The PDK used here is IHP SG13G2 with a modified .lib file: the timing, capacitance and power values were changed, while the .lef, .gds and wire RC files are unchanged. All results below are for the modified .lib, and differ from what the original PDK gives.

<file path="src/rtl/frame_decoder.sv">
// ----------------------------------------------------------------------------
// frame_decoder
//
// Serial receiver and checker for 8-bit majority-coded frames. Bits arrive
// MSB first, one per accepted cycle. Bit 4 of each frame is the info bit,
// and the other 7 bits are data. When the frame is complete, the decoder
// recomputes the info bit from the data bits and the latched polarity. It
// then presents the data and a mismatch flag on a valid/ready output port.
// Two saturating counters track decoded frames and errored frames.
//
// Ports:
//   clk        rising-edge clock
//   rst_n      synchronous active-low reset
//   control    polarity select, latched with the first bit of each frame
//   in_bit     serial frame bit (bit 7 first)
//   in_valid   in_bit is valid this cycle
//   in_ready   decoder accepts in_bit this cycle (registered, no out_ready path)
//   data_out   decoded data {w[7:5], w[3:0]}
//   err        received info bit differs from recomputed info bit
//   out_valid  data_out/err hold a decoded frame
//   out_ready  sink accepts the buffered frame
//   frame_cnt  frames decoded, saturating
//   err_cnt    frames decoded with err=1, saturating
// ----------------------------------------------------------------------------
module frame_decoder #(
    parameter int CNT_W = 8
) (
    input  logic             clk,
    input  logic             rst_n,
    input  logic             control,
    input  logic             in_bit,
    input  logic             in_valid,
    output logic             in_ready,
    output logic [6:0]       data_out,
    output logic             err,
    output logic             out_valid,
    input  logic             out_ready,
    output logic [CNT_W-1:0] frame_cnt,
    output logic [CNT_W-1:0] err_cnt
);

    // The frame position is the bit counter itself.
    // The named states only make the decode readable.
    typedef enum logic [1:0] {
        IDLE  = 2'd0,
        SHIFT = 2'd1,
        LAST  = 2'd2
    } state_t;

    logic [7:0]       sr_reg;
    logic [2:0]       bit_cnt_reg;
    logic [2:0]       bit_cnt_next;
    logic             pol_reg;
    logic [6:0]       data_reg;
    logic             err_reg;
    logic             out_valid_reg;
    logic [CNT_W-1:0] frame_cnt_reg;
    logic [CNT_W-1:0] err_cnt_reg;

    state_t           state;
    logic             accept;
    logic             complete;
    logic [7:0]       word;
    logic [6:0]       data_bits;
    logic [2:0]       ones_cnt;
    logic             maj0;
    logic             info_exp;
    logic             err_next;

    // ------------------------------------------------------------------
    // State register: the bit counter
    // ------------------------------------------------------------------
    always_ff @(posedge clk) begin
        if (!rst_n) begin
            bit_cnt_reg <= 3'd0;
        end else begin
            bit_cnt_reg <= bit_cnt_next;
        end
    end

    // ------------------------------------------------------------------
    // Next-state logic: advance on every accept, wrapping 7 -> 0
    // ------------------------------------------------------------------
    always_comb begin
        bit_cnt_next = bit_cnt_reg;
        if (accept) begin
            bit_cnt_next = bit_cnt_reg + 3'd1;
        end
    end

    // ------------------------------------------------------------------
    // Output / control decode
    // ------------------------------------------------------------------
    always_comb begin
        state = SHIFT;
        if (bit_cnt_reg == 3'd0) begin
            state = IDLE;
        end else if (bit_cnt_reg == 3'd7) begin
            state = LAST;
        end
        // Only the final bit waits for the buffer, so the next frame can
        // stream in while the previous one is still held.
        in_ready = !((state == LAST) && out_valid_reg);
        accept   = in_valid && in_ready;
        complete = accept && (state == LAST);
    end

    // ------------------------------------------------------------------
    // Frame check on the completing bit
    // ------------------------------------------------------------------
    assign word      = {sr_reg[6:0], in_bit};
    assign data_bits = {word[7:5], word[3:0]};

    always_comb begin
        ones_cnt = 3'd0;
        for (int i = 0; i < 7; i++) begin
            ones_cnt = ones_cnt + {2'd0, data_bits[i]};
        end
        // With 7 bits a tie cannot happen, so zeros > ones means ones <= 3.
        maj0     = (ones_cnt <= 3'd3);
        info_exp = pol_reg ? !maj0 : maj0;
        err_next = (word[4] != info_exp);
    end

    // ------------------------------------------------------------------
    // Datapath, output buffer and counters
    // ------------------------------------------------------------------
    always_ff @(posedge clk) begin
        if (!rst_n) begin
            sr_reg        <= 8'd0;
            pol_reg       <= 1'b0;
            data_reg      <= 7'd0;
            err_reg       <= 1'b0;
            out_valid_reg <= 1'b0;
            frame_cnt_reg <= '0;
            err_cnt_reg   <= '0;
        end else begin
            if (accept) begin
                sr_reg <= word;
                if (state == IDLE) begin
                    pol_reg <= control;
                end
            end
            // Completion requires an empty buffer, so it never collides with
            // a handshake on the same edge.
            if (complete) begin
                data_reg      <= data_bits;
                err_reg       <= err_next;
                out_valid_reg <= 1'b1;
                if (frame_cnt_reg != '1) begin
                    frame_cnt_reg <= frame_cnt_reg + 1'b1;
                end
                if (err_next && (err_cnt_reg != '1)) begin
                    err_cnt_reg <= err_cnt_reg + 1'b1;
                end
            end else if (out_valid_reg && out_ready) begin
                out_valid_reg <= 1'b0;
            end
        end
    end

    assign data_out  = data_reg;
    assign err       = err_reg;
    assign out_valid = out_valid_reg;
    assign frame_cnt = frame_cnt_reg;
    assign err_cnt   = err_cnt_reg;

endmodule

</file>
<file path="config.mk">
export PLATFORM = ihp-sg13g2
export DESIGN_NAME = frame_decoder
export DESIGN_NICKNAME = d
export VERILOG_FILES = /design/src/rtl/frame_decoder.sv
export SDC_FILE = /design/constraint.sdc
export NUM_CORES = 1
export LEC_CHECK = 0
export BUFFER_PORTS_ARGS = -buffer_cell sg13g2_buf_2
export CAP_MARGIN = 20
export CORE_MARGIN = 20
export CORE_UTILIZATION = 51
export CTS_CLUSTER_DIAMETER = 60
export DETAILED_ROUTE_END_ITERATION = 16
export LIB_FILES = /design/modified/sg13g2_stdcell_typ_1p20V_25C.lib
export PLACE_DENSITY = 0.84
export RECOVER_POWER = 25
export SYNTH_ARGS = -nofsm -noshare
export SYNTH_HDL_FRONTEND = slang
export SYNTH_SLANG_ARGS = --single-unit
</file>
<file path="constraint.sdc">
create_clock -name clk -period 2.4 [get_ports clk]
set_clock_uncertainty 0.2 [all_clocks]
set_input_delay 0.36 -clock clk [delete_from_list [all_inputs] [get_ports clk]]
set_output_delay 0.36 -clock clk [all_outputs]
set_load 0.03 [all_outputs]
</file>
<file path="ihp-sg13g2_excerpts/config.mk">
# Excerpt of ihp-sg13g2/config.mk
# A value set with ?= is a default, which the design's own settings replace.
export DONT_USE_CELLS += \
sg13g2_lgcp_1 \
sg13g2_sighold \
sg13g2_slgcp_1 \
sg13g2_dfrbp_2
export IO_PLACER_V ?= Metal2
export IO_PLACER_H ?= Metal3
export CORE_MARGIN ?= 17.5
export PLACE_DENSITY ?= 0.65
export MIN_ROUTING_LAYER    ?= Metal2
export MAX_ROUTING_LAYER    ?= Metal5
</file>
<file path="ihp-sg13g2_excerpts/tech.lef">
# Excerpt of ihp-sg13g2/lef/sg13g2_tech.lef
LAYER Metal1
  TYPE ROUTING ;
  DIRECTION HORIZONTAL ;
  PITCH 0.42 ;
  WIDTH 0.16 ;
END Metal1
LAYER Metal2
  TYPE ROUTING ;
  DIRECTION VERTICAL ;
  PITCH 0.48 ;
  WIDTH 0.20 ;
END Metal2
LAYER Metal3
  TYPE ROUTING ;
  DIRECTION HORIZONTAL ;
  PITCH 0.42 ;
  WIDTH 0.20 ;
END Metal3
LAYER Metal4
  TYPE ROUTING ;
  DIRECTION VERTICAL ;
  PITCH 0.48 ;
  WIDTH 0.20 ;
END Metal4
LAYER Metal5
  TYPE ROUTING ;
  DIRECTION HORIZONTAL ;
  PITCH 0.42 ;
  WIDTH 0.20 ;
END Metal5
# Excerpt of ihp-sg13g2/lef/sg13g2_stdcell.lef
SITE CoreSite
  CLASS CORE ;
  SIZE 0.48 BY 3.78 ;
END CoreSite
</file>
<file path="ihp-sg13g2_excerpts/setRC.tcl">
# Excerpt of ihp-sg13g2/setRC.tcl
# kohm/um and pF/um, for estimates until the routed wires are extracted.
set_layer_rc -layer Metal2 -resistance 2.53519E-03 -capacitance 1.69121E-04
set_layer_rc -layer Metal3 -resistance 1.54329E-03 -capacitance 1.82832E-04
set_layer_rc -layer Metal4 -resistance 6.31424E-04 -capacitance 1.66454E-04
set_layer_rc -layer Metal5 -resistance 6.84051E-04 -capacitance 8.57431E-05
set_wire_rc -signal -resistance 2.07259E-03 -capacitance 1.73072E-04
set_wire_rc -clock -resistance 2.48603E-03 -capacitance 1.44812E-04
</file>
<file path="ihp-sg13g2_excerpts/modified/cells.lib">
/* modified .lib: these are not the original PDK's values */
/* Excerpt of the modified library that the flow read. It holds, for a selection of cell families,
   the type with the most total area after synthesis of run 1. Some cells of the worst setup path
   after layout of run 1 are included. Some of that path's arcs have their delay table, with only
   the index points near the path's slews and loads. Of an arc's conditions, only those that set its
   delay on the path are kept. The other tables are samples, cut to their first index points. Other
   cells, attributes and tables are omitted. */
/* /design/modified/sg13g2_stdcell_typ_1p20V_25C.lib (modified) */
library (sg13g2_stdcell_typ_1p20V_25C) {
  delay_model : table_lookup;
  capacitive_load_unit (1,pf);
  leakage_power_unit : "1pW";
  time_unit : "1ns";
  voltage_unit : "1V";
  input_threshold_pct_fall : 50;
  input_threshold_pct_rise : 50;
  nom_voltage : 1.2;
  output_threshold_pct_fall : 50;
  output_threshold_pct_rise : 50;
  slew_lower_threshold_pct_fall : 20;
  slew_lower_threshold_pct_rise : 20;
  slew_upper_threshold_pct_fall : 80;
  slew_upper_threshold_pct_rise : 80;
  power_lut_template (POWER_7x7ds1) {
    variable_1 : input_transition_time;
    variable_2 : total_output_net_capacitance;
  }
  lu_table_template (TIMING_DELAY_7x7ds1) {
    variable_1 : input_net_transition;
    variable_2 : total_output_net_capacitance;
  }
  power_lut_template (passive_POWER_7x1ds1) {
    variable_1 : input_transition_time;
  }
  cell (sg13g2_a21oi_1) {
    area : 9.072;
    cell_leakage_power : 211.782;
    pin (Y) {
      direction : "output";
      function : "!((A1*A2)+B1)";
      max_capacitance : 0.3;
      internal_power () {
        related_pin : "B1";
        rise_power (POWER_7x7ds1) {
          index_1 ("0.0186, 0.0966");
          index_2 ("0.001, 0.0234, 0.039");
          values ( \
            "0.00149925, 0.00179838, 0.00177079", \
            "0.00145951, 0.00163201, 0.00166412" \
          );
        }
      }
    }
    pin (A1) {
      direction : "input";
      capacitance : 0.00394824;
    }
    pin (A2) {
      direction : "input";
      capacitance : 0.00399483;
    }
    pin (B1) {
      direction : "input";
      capacitance : 0.00377056;
    }
  }
  cell (sg13g2_a221oi_1) {
    area : 14.5152;
    pin (Y) {
      direction : "output";
      function : "!((A1*A2)+(B1*B2)+C1)";
      max_capacitance : 0.3;
      timing () {
        related_pin : "A2";
        timing_sense : negative_unate;
        timing_type : combinational;
        when : "(A1 * B1 * !B2 * !C1)";
        cell_rise (TIMING_DELAY_7x7ds1) {
          index_1 ("0.0186, 0.0966, 0.174");
          index_2 ("0.001, 0.0234");
          values ( \
            "0.175559, 0.471053", \
            "0.220354, 0.517708", \
            "0.250786, 0.552369" \
          );
        }
      }
    }
    pin (A1) {
      direction : "input";
      capacitance : 0.00388618;
    }
    pin (A2) {
      direction : "input";
      capacitance : 0.00393324;
    }
    pin (B1) {
      direction : "input";
      capacitance : 0.00383113;
    }
    pin (B2) {
      direction : "input";
      capacitance : 0.00395697;
    }
    pin (C1) {
      direction : "input";
      capacitance : 0.00374123;
    }
  }
  cell (sg13g2_and2_1) {
    area : 9.072;
    cell_leakage_power : 261.459;
    pin (X) {
      direction : "output";
      function : "(A*B)";
      max_capacitance : 0.3;
    }
    pin (A) {
      direction : "input";
      capacitance : 0.00350873;
    }
    pin (B) {
      direction : "input";
      capacitance : 0.00349985;
    }
  }
  cell (sg13g2_and4_1) {
    area : 14.5152;
    pin (X) {
      direction : "output";
      function : "(A*B*C*D)";
      max_capacitance : 0.3;
      timing () {
        related_pin : "C";
        timing_sense : positive_unate;
        timing_type : combinational;
        cell_rise (TIMING_DELAY_7x7ds1) {
          index_1 ("0.0186, 0.0966, 0.174");
          index_2 ("0.001, 0.0234");
          values ( \
            "0.135677, 0.218892", \
            "0.163985, 0.247489", \
            "0.185561, 0.270213" \
          );
        }
      }
    }
    pin (A) {
      direction : "input";
      capacitance : 0.00327028;
    }
    pin (B) {
      direction : "input";
      capacitance : 0.00344419;
    }
    pin (C) {
      direction : "input";
      capacitance : 0.00343784;
    }
    pin (D) {
      direction : "input";
      capacitance : 0.00344883;
    }
  }
  cell (sg13g2_buf_16) {
    area : 45.36;
    cell_leakage_power : 2341.31;
    pin (X) {
      direction : "output";
      function : "A";
      max_capacitance : 4.8;
    }
    pin (A) {
      direction : "input";
      capacitance : 0.0208009;
    }
  }
  cell (sg13g2_buf_2) {
    area : 9.072;
    pin (X) {
      direction : "output";
      function : "A";
      max_capacitance : 0.6;
      timing () {
        related_pin : "A";
        timing_sense : positive_unate;
        timing_type : combinational;
        cell_rise (TIMING_DELAY_7x7ds1) {
          index_1 ("0.0966, 0.174, 0.3294, 0.6408");
          index_2 ("0.001, 0.0468");
          values ( \
            "0.1066, 0.187784", \
            "0.134216, 0.217089", \
            "0.174183, 0.261877", \
            "0.229068, 0.328034" \
          );
        }
      }
    }
    pin (A) {
      direction : "input";
      capacitance : 0.0031955;
    }
  }
  cell (sg13g2_dfrbpq_1) {
    area : 48.9888;
    cell_leakage_power : 1051.66;
    pin (Q) {
      direction : "output";
      function : "IQ";
      max_capacitance : 0.3;
    }
    pin (CLK) {
      direction : "input";
      capacitance : 0.00384986;
      internal_power () {
        rise_power (passive_POWER_7x1ds1) {
          index_1 ("0.0186, 0.0966, 0.174");
          values ( \
            "0.00883744, 0.0085284, 0.00854952" \
          );
        }
      }
    }
    pin (D) {
      direction : "input";
      capacitance : 0.00197327;
    }
    pin (RESET_B) {
      direction : "input";
      capacitance : 0.00707046;
    }
    ff (IQ,IQN) {
      clear : "RESET_B'";
      clocked_on : "CLK";
      next_state : "D";
    }
  }
  cell (sg13g2_dfrbpq_2) {
    area : 50.8032;
    pin (Q) {
      direction : "output";
      function : "IQ";
      max_capacitance : 0.6;
      timing () {
        related_pin : "CLK";
        timing_sense : non_unate;
        timing_type : rising_edge;
        cell_fall (TIMING_DELAY_7x7ds1) {
          index_1 ("0.0186, 0.0966");
          index_2 ("0.001, 0.0468");
          values ( \
            "0.251862, 0.346045", \
            "0.308603, 0.402678" \
          );
        }
      }
    }
    pin (CLK) {
      direction : "input";
      capacitance : 0.00386289;
    }
    pin (D) {
      direction : "input";
      capacitance : 0.00197836;
    }
    pin (RESET_B) {
      direction : "input";
      capacitance : 0.0071317;
    }
    ff (IQ,IQN) {
      clear : "RESET_B'";
      clocked_on : "CLK";
      next_state : "D";
    }
  }
  cell (sg13g2_inv_1) {
    area : 5.4432;
    cell_leakage_power : 114.036;
    pin (Y) {
      direction : "output";
      function : "!(A)";
      max_capacitance : 0.3;
      timing () {
        related_pin : "A";
        timing_sense : negative_unate;
        timing_type : combinational;
        cell_rise (TIMING_DELAY_7x7ds1) {
          index_1 ("0.0186, 0.0966, 0.174");
          index_2 ("0.001, 0.0234");
          values ( \
            "0.0316696, 0.130741", \
            "0.0613434, 0.196164", \
            "0.0761673, 0.247986" \
          );
        }
      }
    }
    pin (A) {
      direction : "input";
      capacitance : 0.00275275;
    }
  }
  cell (sg13g2_mux2_1) {
    area : 18.144;
    cell_leakage_power : 500.068;
    pin (X) {
      direction : "output";
      function : "(!S*A0)+(S*A1)";
      max_capacitance : 0.3;
      timing () {
        related_pin : "A1";
        timing_sense : positive_unate;
        timing_type : combinational;
        cell_fall (TIMING_DELAY_7x7ds1) {
          index_1 ("0.0186, 0.0966");
          index_2 ("0.001, 0.0234, 0.039");
          values ( \
            "0.140641, 0.249064, 0.303463", \
            "0.186579, 0.296434, 0.351116" \
          );
        }
      }
    }
    pin (A0) {
      direction : "input";
      capacitance : 0.00358691;
    }
    pin (A1) {
      direction : "input";
      capacitance : 0.00372115;
    }
    pin (S) {
      direction : "input";
      capacitance : 0.0065149;
    }
  }
  cell (sg13g2_nand2_1) {
    area : 7.2576;
    cell_leakage_power : 98.3072;
    pin (Y) {
      direction : "output";
      function : "!(A*B)";
      max_capacitance : 0.3;
      timing () {
        related_pin : "A";
        timing_sense : negative_unate;
        timing_type : combinational;
        cell_rise (TIMING_DELAY_7x7ds1) {
          index_1 ("0.0186, 0.0966, 0.174");
          index_2 ("0.001, 0.0234, 0.039");
          values ( \
            "0.0354401, 0.135502, 0.20295", \
            "0.0681807, 0.20204, 0.271894", \
            "0.0845197, 0.25476, 0.332957" \
          );
        }
      }
      internal_power () {
        related_pin : "B";
        rise_power (POWER_7x7ds1) {
          index_1 ("0.0186, 0.0966");
          index_2 ("0.001, 0.0234, 0.039");
          values ( \
            "0.00182224, 0.00196007, 0.00193701", \
            "0.00167973, 0.0018329, 0.00183776" \
          );
        }
      }
    }
    pin (A) {
      direction : "input";
      capacitance : 0.00271277;
    }
    pin (B) {
      direction : "input";
      capacitance : 0.00279943;
    }
  }
  cell (sg13g2_nor2_1) {
    area : 7.2576;
    cell_leakage_power : 153.408;
    pin (Y) {
      direction : "output";
      function : "!(A+B)";
      max_capacitance : 0.3;
      timing () {
        related_pin : "A";
        timing_sense : negative_unate;
        timing_type : combinational;
        cell_rise (TIMING_DELAY_7x7ds1) {
          index_1 ("0.0186, 0.0966, 0.174");
          index_2 ("0.001, 0.0234");
          values ( \
            "0.060405, 0.249", \
            "0.0944793, 0.293818", \
            "0.112994, 0.332922" \
          );
        }
      }
    }
    pin (A) {
      direction : "input";
      capacitance : 0.00389207;
    }
    pin (B) {
      direction : "input";
      capacitance : 0.0037364;
    }
  }
  cell (sg13g2_o21ai_1) {
    area : 9.072;
    cell_leakage_power : 279.874;
    pin (Y) {
      direction : "output";
      function : "!((A1+A2)*B1)";
      max_capacitance : 0.3;
      timing () {
        related_pin : "A1";
        timing_sense : negative_unate;
        timing_type : combinational;
        cell_rise (TIMING_DELAY_7x7ds1) {
          index_1 ("0.0186, 0.0966");
          index_2 ("0.001, 0.0234, 0.039");
          values ( \
            "0.102936, 0.344386, 0.509715", \
            "0.146836, 0.394289, 0.560055" \
          );
        }
      }
    }
    pin (A1) {
      direction : "input";
      capacitance : 0.00340527;
    }
    pin (A2) {
      direction : "input";
      capacitance : 0.00337401;
    }
    pin (B1) {
      direction : "input";
      capacitance : 0.00324173;
    }
  }
  cell (sg13g2_or2_1) {
    area : 9.072;
    pin (X) {
      direction : "output";
      function : "(A+B)";
      max_capacitance : 0.3;
      timing () {
        related_pin : "A";
        timing_sense : positive_unate;
        timing_type : combinational;
        cell_fall (TIMING_DELAY_7x7ds1) {
          index_1 ("0.0966, 0.174");
          index_2 ("0.001, 0.0234");
          values ( \
            "0.200224, 0.307595", \
            "0.233856, 0.343987" \
          );
        }
      }
    }
    pin (A) {
      direction : "input";
      capacitance : 0.00244406;
    }
    pin (B) {
      direction : "input";
      capacitance : 0.00227415;
    }
  }
  cell (sg13g2_or4_1) {
    area : 14.5152;
    cell_leakage_power : 251.941;
    pin (X) {
      direction : "output";
      function : "(A+B+C+D)";
      max_capacitance : 0.3;
    }
    pin (A) {
      direction : "input";
      capacitance : 0.00256197;
    }
    pin (B) {
      direction : "input";
      capacitance : 0.00247218;
    }
    pin (C) {
      direction : "input";
      capacitance : 0.00243975;
    }
    pin (D) {
      direction : "input";
      capacitance : 0.00235847;
    }
  }
  cell (sg13g2_tiehi) {
    area : 7.2576;
    cell_leakage_power : 131.81;
    pin (L_HI) {
      direction : "output";
      function : "1";
    }
  }
  cell (sg13g2_xor2_1) {
    area : 14.5152;
    cell_leakage_power : 292.011;
    pin (X) {
      direction : "output";
      function : "(A^B)";
      max_capacitance : 0.3;
      timing () {
        related_pin : "B";
        timing_sense : positive_unate;
        timing_type : combinational;
        when : "!A";
        cell_fall (TIMING_DELAY_7x7ds1) {
          index_1 ("0.0186, 0.0966");
          index_2 ("0.001, 0.0234");
          values ( \
            "0.110921, 0.19437", \
            "0.153684, 0.239112" \
          );
        }
      }
    }
    pin (A) {
      direction : "input";
      capacitance : 0.00591763;
    }
    pin (B) {
      direction : "input";
      capacitance : 0.00528968;
    }
  }
}
</file>
Results with the modified .lib:
Cells and area after synthesis of run 1, for the excerpt's cell types
{ "synth_cell_usage": {"columns": ["cell_type", "n", "area_um2"], "rows": [
  ["dfrbpq_1", 36, 1763.6],
  ["nand2_1", 37, 268.5],
  ["a21oi_1", 26, 235.9],
  ["nor2_1", 23, 166.9],
  ["xor2_1", 8, 116.1],
  ["mux2_1", 5, 90.7],
  ["o21ai_1", 8, 72.6],
  ["and2_1", 7, 63.5],
  ["inv_1", 11, 59.9],
  ["buf_16", 1, 45.4],
  ["a221oi_1", 3, 43.5],
  ["and4_1", 1, 14.5],
  ["or4_1", 1, 14.5],
  ["or2_1", 1, 9.1],
  ["tiehi", 1, 7.3],
  ["types not in the excerpt (12)", 45, 448.2],
  ["all cells", 214, 3420.1]
]} }

Cell delays on the worst setup path of the routed design of run 1
Loads are pin plus wire capacitance. Wire resistance can move a delay away from a plain table lookup.
{ "layout_launch": {"path_kind": "flip-flop to flip-flop", "launch_clock_arrival_ns": 0.2715} }
{ "layout_arcs": {"columns": ["cell_type", "pins", "edge_in_out", "wire_delay_in_ns", "input_transition_ns", "load_cap_pF", "arc_delay_ns"], "rows": [
  ["dfrbpq_2", "CLK to Q", "rise to fall", 0.0000, 0.0509, 0.0363, 0.3472],
  ["buf_1", "A to X", "fall to fall", 0.0007, 0.1029, 0.0079, 0.1192],
  ["xor2_1", "B to X", "fall to fall", 0.0001, 0.0406, 0.0102, 0.1573],
  ["or2_1", "A to X", "fall to fall", 0.0001, 0.1128, 0.0054, 0.2285],
  ["mux2_1", "A1 to X", "fall to fall", 0.0000, 0.0573, 0.0054, 0.1847],
  ["a221oi_1", "A2 to Y", "fall to rise", 0.0000, 0.0606, 0.0040, 0.2400],
  ["buf_2", "A to X", "rise to rise", 0.0000, 0.1870, 0.0129, 0.1591],
  ["xnor2_1", "B to Y", "rise to rise", 0.0001, 0.0492, 0.0087, 0.1436],
  ["buf_2", "A to X", "rise to rise", 0.0001, 0.1577, 0.0229, 0.1676],
  ["and4_1", "C to X", "rise to rise", 0.0003, 0.0684, 0.0085, 0.1815],
  ["mux2_1", "S to X", "rise to fall", 0.0001, 0.0618, 0.0042, 0.2417]
]} }
{ "layout_capture": {"arrival_time_ns": 2.4434, "t_required_ns": 2.2927, "slack_ns": -0.1507} }

Results with the modified .lib:
==> impl_metrics.yaml, run 1 <==
run_status:
  run_status: "finished, violations left"
  failed_checks: "setup timing"
synth:
  seq_area_frac_synth: 0.516
  syn_avg_cell_area_sq_um: 16.0
  synth_compound_gate_area_share: 0.103
  synth.distinct_cells: 27
  yosys-mux-area-fraction: 0.0265
  synth_largest_area_cell: "sg13g2_dfrbpq_1"
  ys_ff_latch: 36
  main_combinational_cell_family_by_area_after_synthesis: "simple AND/OR/NAND/NOR gates"
  synthCells: 214
  post_synth_xor_area_fraction: 0.0552
  synth.top_cells.by_area: "sg13g2_dfrbpq_1, sg13g2_nand2_1, sg13g2_a21oi_1, sg13g2_nor2_1, sg13g2_xor2_1"
  post_synthesis_simple_gate_area_fraction: 0.254
  prevailing_post_synth_register_cell: "sg13g2_dfrbpq_1"
  yosysMostFrequentCell: "sg13g2_nand2_1"
  post_synth_most_frequent_cells: "sg13g2_nand2_1, sg13g2_dfrbpq_1, sg13g2_a21oi_1, sg13g2_nor2_1"
  yosys_warnings: 1
  synth_top_area_share: 0.516
  mappedNetlistArea_sq_um: 3420
route:
  final_antenna_net_count: 0
  drc_errors: 0
  routed_wirelength_um: 6160
  dr.pass1.iters: 4
  vias_per_cell: 5.04
  average_routed_wire_per_standard_cell_um: 18.8
  vias: 1652
  detailedRoute.firstIterationViolations: 70
clock_network:
  number_of_levels_the_h_tree_was_split_into: 3
  clk_root_buffer_cell: "sg13g2_buf_4"
  cts-hold-fix-buffers: 0
  worst_skew_pair.late_latency_ns: 0.28
  clock_sink_count: 36
  numCtsBuffers: 9
  tritoncts_clock_tree: "done"
  cts.clk_slew.worst_paths_ns: 0.05
  clockBufferDepth: 2
global_route:
  grt_first_pass_wirelength_um: 10100
  groute.usage.overall: 0.0624
  pin_count_of_the_biggest_net_entering_global_routing: 9
  antenna_found_initial: 0
  gr-total-overflow: 0
  grt_pass1_vias: 1734
sta:
  worstMarginPinSlew_ns: 0.338
  fin_hold_ws_ns: 0.139
  period_share: 1.06
  setup_slack_ns: -0.151
  timing.final.hold_violations: 0
  max_fanout_violation_count: 0
  relSlewSlack: 0.865
  setup_viol_count_final: 8
  finalMaxSlewViolations: 0
  rsz_0062_raised_after_global_routing: "true"
  layout_min_cycle_time_ns: 2.55
  fin_setup_tns_ns: -0.736
  max_freq_mhz: 392
die:
  tapCellCount: 0
  io_pins: 32
  chipWidth_um: 122
  core.rowCount: 20
  die_height_um: 122
  start_util: 0.554
  dieArea_sq_um: 14900
  core-area_sq_um: 6170
min_path:
  worst_hold_path.num_cells: 3
  hold_path.class: "input port to register"
worst_setup_path:
  startpoint_type: "register"
  critPathRequiredTime_ns: 2.29
  worstSetupEndpointType: "register"
  arrival_time_worst_endpoint_ns: 2.44
  critical_path_peak_fanout: 7
  timing_worst_setup_path_type: "register to register"
  r2r_cells: 10
power_and_ir_drop:
  peakVddDrop_mv: 2.84
  p_leak_uw: 0.283
  power_per_cell_area_nw_per_um2: 230
place:
  placed_cell_area_sq_um: 4140
  dp.final_hpwl_um: 4800
  post-place-ws_ns: -0.274
  globalplace.congestion: 0.500
  port-buffer-count: 31
cells_and_area:
  layout-area-overhead-vs-synth_pct: 28.4
  layout-drive-gt1-share: 0.152
  finalInstanceArea_sq_um: 4390
  final_util: 0.712
  filler_cells: 288
  antenna-diode-count: 0
  fin_nets: 329
run:
  max_cap_violations: 0
[path summary, 6_finish.rpt]
| kind | to | slack, ns | startpoint |
|---|---|---|---|
| worst max-delay path | err_cnt[1] | -0.15 | sr_reg[2] |
| worst min-delay path | bit_cnt_reg[0] | 0.14 | rst_n |
| worst max register to register | err_cnt[1] | -0.15 | sr_reg[2] |
| worst min register to register | data_out[3] | 0.31 | data_out[3] |
[kinds of logic (layout without fill, tap and decap cells)]
kind of cell	Yosys count	after routing
XOR/XNOR	13	13
flip-flops	36	36
AND/OR/NAND/NOR	104	104
multiplexers	5	5
buffers and inverters	18	97
other	1	36
AO/OA/AOI/OAI	37	37
[power breakdown]
group	internal [uW]	switching (uW)
logic	11.1	34.8
registers	651	4.39
clock network	129	178
total	791	217
[layout make-up]
cell class / count / area, sq um / share of cell area
Sequential cell: 36 / 1770 / 0.403
Clock buffer: 16 / 210 / 0.0479
Inverter: 11 / 59.9 / 0.0136
Tie cell: 36 / 261 / 0.0595
Timing Repair Buffer: 70 / 550 / 0.125
Multi-Input combinational cell: 159 / 1540 / 0.350
[per-layer routing]
metal,track usage,up-vias,wire length [um]
Metal5,0,-,0
Metal4,0,0,153
Metal3,0.0996,26,2580
Metal2,0.157,693,3420
Metal1,-,933,-
[timing repair]
item / CTS / global route
setup buffers: 3 / 3
gates resized for setup: 4 / 3
endpoints found under the hold margin: 0 / 0
endpoints found under the setup margin: 9 / 9
pin swaps: 4 / 4
cloned: 0 / 0
[metrics by stage]
| step | power [uW] | cells |
|---|---|---|
| final | 1010 | 328 |
| after global routing | 1050 | 328 |
| after CTS | 1020 | 326 |
| after detailed placement | 708 | 307 |
| after global placement | 707 | 307 |
| after floorplan | 695 | 249 |
[critical path: stages, from the launching register on]
cell and delay [ns]:
sg13g2_dfrbpq_2 0.35, sg13g2_buf_1 0.12, sg13g2_xor2_1 0.16, sg13g2_or2_1 0.23, sg13g2_mux2_1 0.18, sg13g2_a221oi_1 0.24
sg13g2_buf_2 0.16, sg13g2_xnor2_1 0.14, sg13g2_buf_2 0.17, sg13g2_and4_1 0.18, sg13g2_mux2_1 0.24
[placed cells by master (no fill, tap or decap), types with 2 or more instances in the layout]
master           instances
sg13g2_a221oi_1          3
sg13g2_dfrbpq_1         32
sg13g2_mux2_1            5
sg13g2_nand2b_1          3
sg13g2_buf_4            13
sg13g2_xor2_1            8
sg13g2_tiehi            36
sg13g2_nand2_2           3
sg13g2_inv_1            11
sg13g2_nand2_1          35
sg13g2_nor3_1            4
sg13g2_and2_1            7
sg13g2_a21oi_2           3
sg13g2_dfrbpq_2          4
sg13g2_buf_2            23
sg13g2_nand3_1          11
sg13g2_o21ai_1           8
sg13g2_nor3_2            2
sg13g2_nor2_1           23
sg13g2_a21oi_1          23
sg13g2_nand4_1           6
sg13g2_xnor2_1           5
sg13g2_nor2b_1           3
sg13g2_buf_1            50
Power figures use the tool's default switching activity.
==> inputs of run 2 (changes only) <==
--- a/config.mk
+++ b/config.mk
@@ -14,6 +14,7 @@
 export LIB_FILES = /design/modified/sg13g2_stdcell_typ_1p20V_25C.lib
 export PLACE_DENSITY = 0.84
 export RECOVER_POWER = 25
+export REMOVE_ABC_BUFFERS = 1
 export SYNTH_ARGS = -nofsm -noshare
 export SYNTH_HDL_FRONTEND = slang
 export SYNTH_SLANG_ARGS = --single-unit
==> constraint.sdc (replaced) <==
create_clock -name clk -period 2.4 [get_ports clk]
set_clock_uncertainty 0.2 [all_clocks]
set_input_delay 0.36 -clock clk [delete_from_list [all_inputs] [get_ports clk]]
set_output_delay 0.36 -clock clk [all_outputs]
set_load 0.02 [all_outputs]
Results with the modified .lib:
==> run 2 against run 1 <==
Effect of this change: the flow still finishes with violations (setup timing); count of clock-buffer cells in the layout decreased by 3; sequential share of layout area is 0.28 points higher; critical path depth is 1 higher; register-to-register slack gained 0.07 ns; worst setup slack improved by 0.069 ns; hold slack better by 0.014 ns; via count grew 3.7%; cell area shrank 0.79%; final cell count is 1.5% lower.
==> impl_metrics.yaml, run 2 (synthesis gave the netlist of run 1 again) <==
global_route:
  grt_first_pass_wirelength_um: 10200
  antenna_found_initial: 0
  gr-total-overflow: 0
  pin_count_of_the_biggest_net_entering_global_routing: 9
  grt_pass1_vias: 1765
  groute.usage.overall: 0.0633
place:
  placed_cells_incl_taps: 305
  dp.final_hpwl_um: 4680
  port-buffer-count: 31
  globalplace.congestion: 0.481
clock_network:
  clock_sink_count: 36
  number_of_levels_the_h_tree_was_split_into: 3
  clockBufferDepth: 2
  numCtsBuffers: 9
  tritoncts_clock_tree: "done"
  clk_root_buffer_cell: "sg13g2_buf_4"
  cts-hold-fix-buffers: 0
  cts.clk_slew.worst_paths_ns: 0.05
  worst_skew_pair.late_latency_ns: 0.28
worst_setup_path:
  arrival_time_worst_endpoint_ns: 2.34
  critPathRequiredTime_ns: 2.26
  critical-path-top-cell-by-count: "sg13g2_buf_2"
  critical_path_s_slowest_cell: "sg13g2_dfrbpq_2"
  timing_worst_setup_path_type: "register to register"
  r2r-end: "err_cnt[5]"
  rrSetupSlack_ns: -0.08
  cp.buffers_inverters: 4
  worstSetupEndpointType: "register"
  cp_cell_sequence: "buf_1, xor2_1, or2_1, mux2_1, a221oi_1, buf_2, xor2_1, buf_2, buf_2, o21ai_1, a21oi_1"
  rr_startpoint: "sr_reg[2]"
  crit_path_max_incr_delay_ns: 0.34
  worstSetupStartpoint: "sr_reg[2]"
  critical_path_peak_fanout: 6
  cpLargestDelayFamily: "buffers and inverters"
  r2r_cells: 11
  startpoint_type: "register"
sta:
  max_freq_mhz: 403
  setup_viol_count_final: 6
  relSlewSlack: 0.879
  finalMaxSlewViolations: 0
  period_share: 1.03
  fin_hold_ws_ns: 0.153
  timing.final.hold_violations: 0
  worstMarginPinSlew_ns: 0.305
  layout_min_cycle_time_ns: 2.48
  setup_slack_ns: -0.0814
  rsz_0062_raised_after_global_routing: "true"
  fin_setup_tns_ns: -0.276
  max_fanout_violation_count: 0
cells_and_area:
  layout-drive-gt1-share: 0.161
  multiInputGateArea_sq_um: 1530
  fin_nets: 327
  layout_commonest_cell: "sg13g2_buf_1"
  antenna-diode-count: 0
  final_cell_count_no_fill: 323
  layout_common_cells: "sg13g2_buf_1, sg13g2_nand2_1, sg13g2_tiehi"
  ff_latch_area_sq_um: 1770
  layout-area-overhead-vs-synth_pct: 27.4
  filler_cells: 307
die:
  chipWidth_um: 122
  tapCellCount: 0
  dieArea_sq_um: 14900
  core-area_sq_um: 6170
  io_pins: 32
  start_util: 0.554
  core.rowCount: 20
  die_height_um: 122
route:
  drc_errors: 0
  vias_per_cell: 5.30
  dr.pass1.iters: 4
  vias: 1713
  average_routed_wire_per_standard_cell_um: 19.0
  final_antenna_net_count: 0
  routed_wirelength_um: 6150
  detailedRoute.firstIterationViolations: 68
min_path:
  worst_hold_path.endpoint: "pol_reg"
  worst_hold_path.num_cells: 3
  hold_path.class: "input port to register"
  min_from: "control"
power_and_ir_drop:
  design_power_total_uw: 992
  p_leak_uw: 0.282
  peakVddDrop_mv: 2.23
  power_per_cell_area_nw_per_um2: 228
run_status:
  run_status: "finished, violations left"
  failed_checks: "setup timing"
run:
  max_cap_violations: 0
==> run 2: cell types whose count changed in the layout (fill, tap and decap cells not counted), moves of 2 or more <==
cell,delta
sg13g2_a21oi_2,-2
sg13g2_a21oi_1,+2
sg13g2_buf_2,+4
sg13g2_buf_1,-9
==> run 2: timing repair <==
item	in CTS	in global routing
setup endpoints to repair	9	10
pin swaps	7	10
setup buffers	2	3
cloned	0	0
gates resized for setup	6	7
endpoints found under the hold margin	0	0
==> run 2: worst max path at each step <==
| stage | to | cells past startpoint | slack (ns) |
|---|---|---|---|
| after global routing | err_cnt[5] | 10 | -0.25 |
| after detailed placement | err_cnt[3] | 10 | -0.15 |
| after floorplan | frame_cnt[5] | 7 | -0.19 |
| final | err_cnt[5] | 11 | -0.08 |
| after CTS | err_cnt[5] | 10 | 0.002 |
| after global placement | err_cnt[3] | 10 | -0.13 |
==> run 2: metal layers <==
metal | up-vias | wire length [um] | GRT usage
Metal2 | 747 | 3350 | 0.165
Metal3 | 35 | 2580 | 0.0941
Metal5 | - | 0 | 0
Metal4 | 0 | 224 | 0.00293
Metal1 | 931 | - | -
==> run 2: cell type report <==
class,instances,area share
Sequential cell,36,0.406
Multi-Input combinational cell,159,0.352
Timing Repair Buffer,68,0.125
Tie cell,36,0.0600
Clock buffer,13,0.0433
Inverter,11,0.0137
==> run 2: power by group <==
group / internal (uW) / total [uW] / switching (uW)
Combinational: 10.8 / 44.7 / 33.8
Clock: 120 / 291 / 171
Sequential: 651 / 656 / 4.38
==> run 2: through the flow <==
step,instance area (sq um),setup slack (ns),utilization
2_1_floorplan,3590,-0.188,-
3_3_place_gp,4110,-0.134,0.666
3_5_place_dp,4110,-0.150,0.666
4_1_cts,4330,0.00171,0.702
5_1_grt,4360,-0.253,0.706
6_report,4360,-0.0814,0.706
==> run 2: worst reg2reg max path, delay by kind of cell, from the launching register on <==
family	cells	stage delay, ns
XOR/XNOR	2	0.28
AND/OR/NAND/NOR	1	0.21
flip-flops	1	0.34
multiplexers	1	0.18
buffers and inverters	4	0.55
AO/OA/AOI/OAI	3	0.51
